[config.mk]
export PLATFORM = ihp-sg13g2
export DESIGN_NAME = divisor_frecuencia_prog
export DESIGN_NICKNAME = d
export VERILOG_FILES = /design/src/rtl/divisor_pkg.sv /design/src/rtl/divisor_canal.sv /design/src/rtl/divisor_frecuencia_prog.sv
export SDC_FILE = /design/constraint.sdc
export NUM_CORES = 1
export LEC_CHECK = 0
export BUFFER_PORTS_ARGS = -buffer_cell sg13g2_buf_2
export CORE_MARGIN = 20
export CORE_UTILIZATION = 44
export CTS_CLUSTER_SIZE = 7
export DETAILED_ROUTE_END_ITERATION = 10
export GPL_TIMING_DRIVEN = 1
export PLACE_DENSITY = 0.68
export SETUP_SLACK_MARGIN = 0.2
export SLEW_MARGIN = 10
export SYNTH_ARGS = -nofsm -noshare
export SYNTH_HDL_FRONTEND = slang
export SYNTH_SLANG_ARGS = --single-unit
export TNS_END_PERCENT = 20
[constraint.sdc]
create_clock -name clk_interno -period 2.35 [get_ports clk_interno]
set_input_delay 0.3525 -clock clk_interno [delete_from_list [all_inputs] [get_ports clk_interno]]
set_output_delay 0.3525 -clock clk_interno [all_outputs]
set_load 0.03 [all_outputs]
[src/rtl/divisor_pkg.sv]
// divisor_pkg: shared defaults and channel-state type for divisor_frecuencia_prog.
package divisor_pkg;

    localparam int DIV_WIDTH        = 25;
    localparam int DIV_DEFAULT_HALF = 250000;

    typedef struct packed {
        logic [DIV_WIDTH-1:0] half;
        logic [DIV_WIDTH-1:0] cnt;
        logic                 level;
    } canal_st_t;

endpackage

[src/rtl/divisor_canal.sv]
// divisor_canal: one divider channel producing a square wave and a tick strobe.
// DIVISOR_DEFERRED_LOAD_EN defers half-period reloads to the next terminal count.
module divisor_canal import divisor_pkg::*; #(
    parameter int WIDTH        = DIV_WIDTH,
    parameter int DEFAULT_HALF = DIV_DEFAULT_HALF
) (
    input  logic             clk_interno,
    input  logic             reset,
    input  logic             en_i,
    input  logic             we_i,
    input  logic [WIDTH-1:0] cfg_half_i,
    output logic             clk_deseado_o,
    output logic             tick_o,
    output logic             cfg_pend_o
);

    logic [WIDTH-1:0] half_q, half_d, cnt_q, cnt_d;
    logic             level_q, level_d, tick_q, tick_d;
    logic             stopped, tc;

    assign stopped = half_q == '0;
    assign tc      = en_i && !stopped && cnt_q == half_q - WIDTH'(1);

`ifdef DIVISOR_DEFERRED_LOAD_EN
    logic [WIDTH-1:0] pend_half_q, pend_half_d;
    logic             pend_q, pend_d, load;

    // a write landing on the terminal count stays pending for the following one
    always_comb begin
        load        = pend_q && !we_i && (tc || stopped);
        half_d      = load ? pend_half_q : half_q;
        pend_half_d = we_i ? cfg_half_i : pend_half_q;
        pend_d      = we_i || (pend_q && !load);
        cnt_d       = (tc || stopped) ? '0 : en_i ? cnt_q + WIDTH'(1) : cnt_q;
        level_d     = stopped ? 1'b0 : level_q ^ tc;
        tick_d      = tc;
    end

    always_ff @(posedge clk_interno) begin
        if (reset) begin
            pend_half_q <= '0;
            pend_q      <= 1'b0;
        end else begin
            pend_half_q <= pend_half_d;
            pend_q      <= pend_d;
        end
    end

    assign cfg_pend_o = pend_q;
`else
    // an immediate write restarts the count and swallows a coincident toggle
    always_comb begin
        half_d  = we_i ? cfg_half_i : half_q;
        cnt_d   = (we_i || tc || stopped) ? '0 : en_i ? cnt_q + WIDTH'(1) : cnt_q;
        level_d = we_i ? level_q : stopped ? 1'b0 : level_q ^ tc;
        tick_d  = tc && !we_i;
    end

    assign cfg_pend_o = 1'b0;
`endif

    always_ff @(posedge clk_interno) begin
        if (reset) begin
            half_q  <= WIDTH'(DEFAULT_HALF);
            cnt_q   <= '0;
            level_q <= 1'b0;
            tick_q  <= 1'b0;
        end else begin
            half_q  <= half_d;
            cnt_q   <= cnt_d;
            level_q <= level_d;
            tick_q  <= tick_d;
        end
    end

    assign clk_deseado_o = level_q;
    assign tick_o        = tick_q;

endmodule

[src/rtl/divisor_frecuencia_prog.sv]
// divisor_frecuencia_prog: N_CH programmable clock-enable / square-wave generators.
// Build with DIVISOR_DEFERRED_LOAD_EN for glitch-free deferred reload.
module divisor_frecuencia_prog import divisor_pkg::*; #(
    parameter int N_CH         = 2,
    parameter int WIDTH        = DIV_WIDTH,
    parameter int DEFAULT_HALF = DIV_DEFAULT_HALF,
    parameter int SEL_W        = 3
) (
    input  logic             clk_interno,
    input  logic             reset,
    input  logic [N_CH-1:0]  en,
    input  logic             cfg_we,
    input  logic [SEL_W-1:0] cfg_sel,
    input  logic [WIDTH-1:0] cfg_half,
    output logic [N_CH-1:0]  clk_deseado,
    output logic [N_CH-1:0]  tick,
    output logic [N_CH-1:0]  cfg_pend
);

    // out-of-range selects match no channel, so such writes vanish
    for (genvar c = 0; c < N_CH; c++) begin : g_canal
        divisor_canal #(
            .WIDTH        (WIDTH),
            .DEFAULT_HALF (DEFAULT_HALF)
        ) u_canal (
            .clk_interno   (clk_interno),
            .reset         (reset),
            .en_i          (en[c]),
            .we_i          (cfg_we && cfg_sel == SEL_W'(c)),
            .cfg_half_i    (cfg_half),
            .clk_deseado_o (clk_deseado[c]),
            .tick_o        (tick[c]),
            .cfg_pend_o    (cfg_pend[c])
        );
    end

endmodule

# Yosys cells after proc, flatten, opt, wreduce, memory -nomap -nowiden
# Cells that the tools add are included.
# word_totals
word_cells	40
reg_bits	104
# op_classes
addsub	4
n_eq_ne	3
reduce_logical	21
mux	2
bitwise	2
# ops
cell	count
25-bit by 1-bit adder with 25-bit output, second input constant	2
25-bit equality test	2
25-bit logical NOT	2
25-bit by 1-bit subtractor with 25-bit output, second input constant	2
1-bit logical AND	8
1-bit logical NOT	4
1-bit logical OR	4
2-bit OR reduction	2
3-bit by 1-bit equality test with 1-bit output, second input constant	1
3-bit logical NOT	1
1-bit two-way mux	2
1-bit XOR	2

# Logic depth before layout (Yosys ltp)
# Gate-level depths: netlist (run 1).
# depth
ltp_word	7
ltp_mapped	13
mapped_depth_nobuf	8

# Hierarchy
# A second synthesis (run 1) with hierarchy kept.
# unflattened
cells_unflattened	758
hier_area_um2	11804.2
# by_module_without_submodules
mod	seq_area_each_um2	instances	area_per_inst_um2	cells_each
divisor_canal	2547.4	2	5885.8	377
divisor_frecuencia_prog	0.0	1	32.7	4

# Worst setup path before layout (run 1)
# No wires, ideal clock.
# synth_timing
path_kind	input-to-reg
start	input port en[0]
end	register g_canal[0].u_canal.cnt_q[24]
arrival_ns	1.697
path_slack_ns	0.530
path_buffers	3
stages	11
cell_sequence	and4_1 > buf_2 > nand4_1 > nor3_2 > and3_1 > buf_1 > and4_1 > buf_2 > nand4_1 > xor2_1 > nor2_1
# synth_between
elab_chain_cells	5
# synth_rtl
item	line_no	rtl
from (decl)	divisor_frecuencia_prog.sv:11	input logic [N_CH-1:0] en,
1-bit logical AND (2 in series)	divisor_canal.sv:22	assign tc = en_i && !stopped && cnt_q == half_q - WIDTH'(1);
1-bit logical OR (2 in series)	divisor_canal.sv:54	cnt_d = (we_i || tc || stopped) ? '0 : en_i ? cnt_q + WIDTH'(1) : cnt_q;
2-bit OR reduction (no source line)	-	
to (signal assigned)	divisor_canal.sv:70	cnt_q <= cnt_d;
to (decl)	divisor_canal.sv:17	logic [WIDTH-1:0] half_q, half_d, cnt_q, cnt_d;
# Several ways; a longest one is shown, not always the timed one.
# A chain may end at the register's enable or synchronous reset.

# Worst setup path in the final report (run 1)
# layout_timing
start	register g_canal[1].u_canal.half_q[1]
end	register g_canal[1].u_canal.cnt_q[2]
# layout_between
elab_chain_cells	7
# layout_rtl
item	line_no	rtl
from (decl)	divisor_canal.sv:17	
from (signal assigned)	divisor_canal.sv:64	half_q <= WIDTH'(DEFAULT_HALF);
from (signal assigned)	divisor_canal.sv:69	half_q <= half_d;
branches (longest 5 deep; another with 25-bit by 1-bit subtractor with 25-bit output)	-	
1-bit logical OR (*)	divisor_canal.sv:54	
2-bit OR reduction (no source line) (*)	-	
to (signal assigned)	divisor_canal.sv:70	
to (decl)	divisor_canal.sv:17	
# Mark *: on every way between the ends.

==> flow_summary.toml, run 1 <==
[outcome]
status = "complete, but fails checks"
violations = "fanout limit"

[route]
drt_wl_total_microns = 20600
drtIter0Drc = 184
firstDrtPassIters = 4
remaining_drc_errors = 0
routedWlPerCell_microns = 22.3
vias_per_cell = 5.59
antenna_left = 0
via_count = 5157

[power]
peakVddDrop_uv = 11300
power_mw = 4.15
powerDensity_nw_per_um2 = 309
leakagePower_nw = 838

[cts]
clockRootBuffer = "buf_8"
max-clock-path-buffers = 2
clock_sink_count = 104
cts_buffers = 17
clk_transition_reported_paths_ps = 30
clkLatencyLatePin_ps = 300
tritoncts = "built"
htree_levels = 4

[place]
dpl_cell_area_sq_um = 12600
portBuffers = 36
routabilityCongestion = 0.490
post-place-ws_ps = 215
hpwl_microns = 16600
dp.cells = 891

[run]
max-cap-violations = 0

[die]
core.rowCount = 42
fp.dieH_microns = 205
io_pins = 39
tapCellCount = 0
core_area_sq_um = 26100
start_util = 0.457
die_x_microns = 205
dieArea_sq_um = 41800

[setup_path]
crit_family = "simple AND/OR/NAND/NOR gates"
cp_common_cell = "or4_1"
cp_max_fo = 7
path_class = "register to register"
cp.buffers_inverters = 2
crit_chain = "or4_1 > or4_1 > or4_1 > o21ai_1 > a22oi_1 > nand4_1 > nand4_1 > buf_1 > buf_1 > nor2_1"
cpPeakStageDelay_ps = 320
critPathRequiredTime_ps = 2520
cpMaxStageDelayCell = "or4_1"
start_kind = "register"
end_kind = "register"
arrival_ps = 2170

[synthesis]
postSynthCellCount = 775
ys_top_cells_by_area = "dfrbpq_1 (43%), nand2_1 (8.2%), xor2_1 (5.6%), xnor2_1 (5.2%), a21oi_1 (4.0%)"
synth-seq-cells = 104
synth_top_area_cell = "dfrbpq_1"
yosys_warnings = 1
ys_seq_area_frac = 0.428
avgSynthCellArea_sq_um = 15.4
syn_area_sq_um = 11900
synth.distinct_cells = 37
synth_top_cell_area_share = 0.428

[timing]
finalSetupViolations = 0
worstMarginPinSlew_ps = 322
period_needed_ps = 2000
rsz0062_at_grt = "false"
fin_crit_sh = 0.849
drv_fanout = 1
skew_ps = 5.32
fin_tns_setup_ps = 0
worst_slack_ps = 354
final_hold_viol_count = 0
maxSlewHeadroom = 0.872
max_freq_mhz = 501
fin_hold_ws_ps = 222
drv_slew = 0

[cells_and_area]
fillers = 1525
drive_gt1_frac = 0.0976
nets = 949
fin_area_sq_um = 13400
fin_cells = 922
final_cell_mix = "nand2_1 (135), dfrbpq_1 (104), tiehi (104)"
layout_commonest_cell = "nand2_1"
fin_util = 0.516
multi_input_area_sq_um = 6030
antenna_cells = 0
area_growth_pct = 12.9
seqCellArea_sq_um = 5090

[global_route]
grt_overflow = 0
grt_max_degree = 17
antenna_found_initial = 0
track_usage = 0.0673
grt_pass1_wl_microns = 32500
first_global_vias = 5167

[min_path]
hp-class = "input pin to register"
-- repair_timing --
action / in CTS / in global routing
gates resized for setup: 0 / 1
setup buffers: 1 / 5
pin swaps: 1 / 3
endpoints found under the setup margin: 7 / 23
hold buffers: 0 / 0
-- area by class of cell --
type	count	area share
clock inverters	8	0.00324
multi-input cells	586	0.448
tie cells	106	0.0572
flip-flops and latches	104	0.379
repair buffers	78	0.0474
clock buffers	17	0.0557
inverters	23	0.00931
-- cells by family after synthesis --
logic type | after synthesis | share of synthesized area
mux | 14 | 0.0215
other cells | 2 | 0.00122
flops | 104 | 0.428
xor+xnor | 89 | 0.108
buf+inv | 83 | 0.0656
simple gates | 406 | 0.312
compound gates | 77 | 0.0633
-- Yosys cell counts (all sizes together) --
master	number
nand2	136
or4	9
nand2b	12
or2	9
tielo	1
mux2	14
inv	23
a22oi	4
and4	9
nor2b	20
nor2	76
xnor2	43
buf	60
nor4	22
nand4	21
a21o	3
and3	10
nand3b	7
dfrbpq	104
nand3	34
a221oi	7
xor2	46
or3	4
tiehi	1
a21oi	52
o21ai	11
nor3	26
and2	11
-- routing by layer --
metal,GRT usage,up-vias,wire (microns)
Metal1,-,2860,-
Metal2,0.178,2223,12000
Metal3,0.100,74,8110
Metal4,0,0,463
Metal5,0,-,0
-- sequential cells by signal, indices dropped and copies added (netlist names) --
signal                         flops
g_canal.u_canal.clk_deseado_o      2
g_canal.u_canal.tick_o             2
g_canal.u_canal.half_q            50
g_canal.u_canal.cnt_q             50
-- power by group --
| part | total (mW) | internal, mW | switching (mW) |
|---|---|---|---|
| logic | 0.175 | 0.0663 | 0.109 |
| registers | 2.42 | 2.40 | 0.0238 |
| clock network | 1.55 | 1.03 | 0.520 |
| total | 4.15 | 3.49 | 0.653 |
-- final timing paths --
path                                              startpoint                             to  slack, ps  cells after the start
worst min register to register  g_canal[0].u_canal.cnt_q[11]   g_canal[0].u_canal.cnt_q[11]        300                      2
worst max-delay path            g_canal[1].u_canal.half_q[1]    g_canal[1].u_canal.cnt_q[2]        350                     10
worst max register to register  g_canal[1].u_canal.half_q[1]    g_canal[1].u_canal.cnt_q[2]        350                     10
worst min-delay path                                   reset  g_canal[0].u_canal.half_q[24]        220                      2
Note: power is estimated with default switching activity, not from simulation.
==> run 2: changes to the inputs <==
PLACE_DENSITY = 0.7   (was 0.68)
clock period = 1.8 ns   (was 2.35 ns; I/O delays follow)
==> run 2 against run 1 <==
Effect of this change: the flow still finishes with violations (fanout limit); global-route usage grew 0.21 points; critical path depth unchanged; design area rose by 6.4%; cell count up 7.5%; setup slack lost 340 ps; largest cell class unchanged; largest power group unchanged; highest routed layer unchanged.
==> flow_summary.toml, run 2 (synthesis results as in run 1) <==
[cts]
clockRootBuffer = "buf_8"
cts_buffers = 17
tritoncts = "built"
max-clock-path-buffers = 2
clock_sink_count = 104
cts_hold_buffers = 0
clkLatencyLatePin_ps = 300
clk_transition_reported_paths_ps = 30
htree_levels = 4

[die]
fp.dieH_microns = 205
start_util = 0.457
core_area_sq_um = 26100
io_pins = 39
core.rowCount = 42
tapCellCount = 0
die_x_microns = 205
dieArea_sq_um = 41800

[outcome]
status = "complete, but fails checks"
violations = "fanout limit"

[place]
portBuffers = 36
dp.cells = 932
post-place-ws_ps = -57.7
routabilityCongestion = 0.521
hpwl_microns = 16400
dpl_cell_area_sq_um = 13000

[setup_path]
cp_common_cell = "or4_1"
arrival_ps = 1960
start_kind = "register"
crit_family = "simple AND/OR/NAND/NOR gates"
end_kind = "register"
cpPeakStageDelay_ps = 240
critPathRequiredTime_ps = 1980
crit_chain = "or4_1 > buf_4 > or4_1 > or4_1 > a21o_1 > a22oi_1 > nand4_1 > buf_2 > mux2_1 > a21oi_1"
crit_start = "g_canal[1].u_canal.half_q[2]"
r2r-start = "g_canal[1].u_canal.half_q[2]"
cp_max_fo = 5
cp.buffers_inverters = 2
path_class = "register to register"
cpMaxStageDelayCell = "or4_1"

[global_route]
grt_max_degree = 17
track_usage = 0.0694
grt_overflow = 0
antenna_found_initial = 0
grt_pass1_wl_microns = 34400
first_global_vias = 5737

[power]
peakVddDrop_uv = 6420
leakagePower_nw = 805
powerDensity_nw_per_um2 = 383

[timing]
finalSetupViolations = 0
skew_ps = 2.83
drv_slew = 0
rsz0062_at_grt = "true"
final_hold_viol_count = 0
fin_hold_ws_ps = 124
fin_tns_setup_ps = 0
period_needed_ps = 1780
drv_fanout = 1
fin_crit_sh = 0.990
worst_slack_ps = 18.3
max_freq_mhz = 561
maxSlewHeadroom = 0.863
worstMarginPinSlew_ps = 345

[min_path]
hp-class = "input pin to register"
hp-start = "reset"

[route]
wl_metal3_microns = 9400
vias_per_cell = 5.47
wl_metal2_microns = 11400
antenna_left = 0
highest_layer = "Metal4"
drtIter0Drc = 239
firstDrtPassIters = 4
route.metal4.wl_microns = 350
drt_wl_total_microns = 21200
routedWlPerCell_microns = 21.4
remaining_drc_errors = 0
via_count = 5424

[cells_and_area]
drive_gt1_frac = 0.138
layout_commonest_cell = "nand2_1"
fillers = 1468
top_regs = "g_canal.u_canal.cnt_q (50), g_canal.u_canal.half_q (50)"
multi_input_area_sq_um = 6130
antenna_cells = 0
seqCellArea_sq_um = 5110
final_cell_mix = "nand2_1 (135), tiehi (104), dfrbpq_1 (95)"
fin_area_sq_um = 14300
nets = 1018
fin_cells = 991
area_growth_pct = 20.0

[run]
max-cap-violations = 0
-- run 2: cell types whose count changed in the layout (fill, tap and decap cells not counted), moves of 3 or more --
cell      previous run  this run
nor4_1              15        10
buf_8                1        11
buf_2               39        47
buf_4                0         3
dfrbpq_2             0         9
buf_1               39        86
dfrbpq_1           104        95
nor4_2               7        12
nor2_2              23        30
nor2_1              53        46
-- run 2: power breakdown --
group          total, mW  internal, mW  switching, mW
clock               2.03          1.35          0.688
sequential          3.16          3.13         0.0240
combinational      0.280         0.120          0.160
-- run 2: worst reg2reg max path, stage by stage, from the launching register on --
cell and delay (ps):
dfrbpq_2 200, or4_1 240, buf_4 100, or4_1 230, or4_1 190, a21o_1 120, a22oi_1 90, nand4_1 170
buf_2 130, mux2_1 120, a21oi_1 70
-- run 2: layer usage --
metal   global-route usage  up-vias
Metal5                   0        -
Metal4             0.00106        0
Metal3               0.112       67
Metal2               0.171     2357
Metal1                   -     3000
-- run 2: stage by stage --
step,power (mW),util
after floorplan,3.37,-
after global placement,3.43,0.499
after detailed placement,3.43,0.499
after CTS,5.50,0.541
after global routing,5.62,0.549
final,5.47,0.549
-- run 2: cell type report --
type | count | share of cell area
multi-input cells | 586 | 0.428
flip-flops and latches | 104 | 0.357
repair buffers | 147 | 0.0962
tie cells | 106 | 0.0538
clock buffers | 17 | 0.0524
inverters | 23 | 0.00875
clock inverters | 8 | 0.00304
-- run 2: what timing repair did --
item / 4_1_cts / 5_1_grt
setup buffers: 23 / 11
endpoints found under the hold margin: 0 / 0
gates resized for setup: 20 / 22
setup endpoints to repair: 54 / 54
pin swaps: 23 / 39
-- run 2: worst paths after layout --
| check | end | slack, ps | cells past startpoint |
|---|---|---|---|
| setup reg to reg | g_canal[1].u_canal.clk_deseado_o | 20 | 10 |
| hold / removal | g_canal[0].u_canal.clk_deseado_o | 120 | 2 |
| setup / recovery | g_canal[1].u_canal.clk_deseado_o | 20 | 10 |
| hold reg to reg | g_canal[0].u_canal.cnt_q[11] | 320 | 2 |
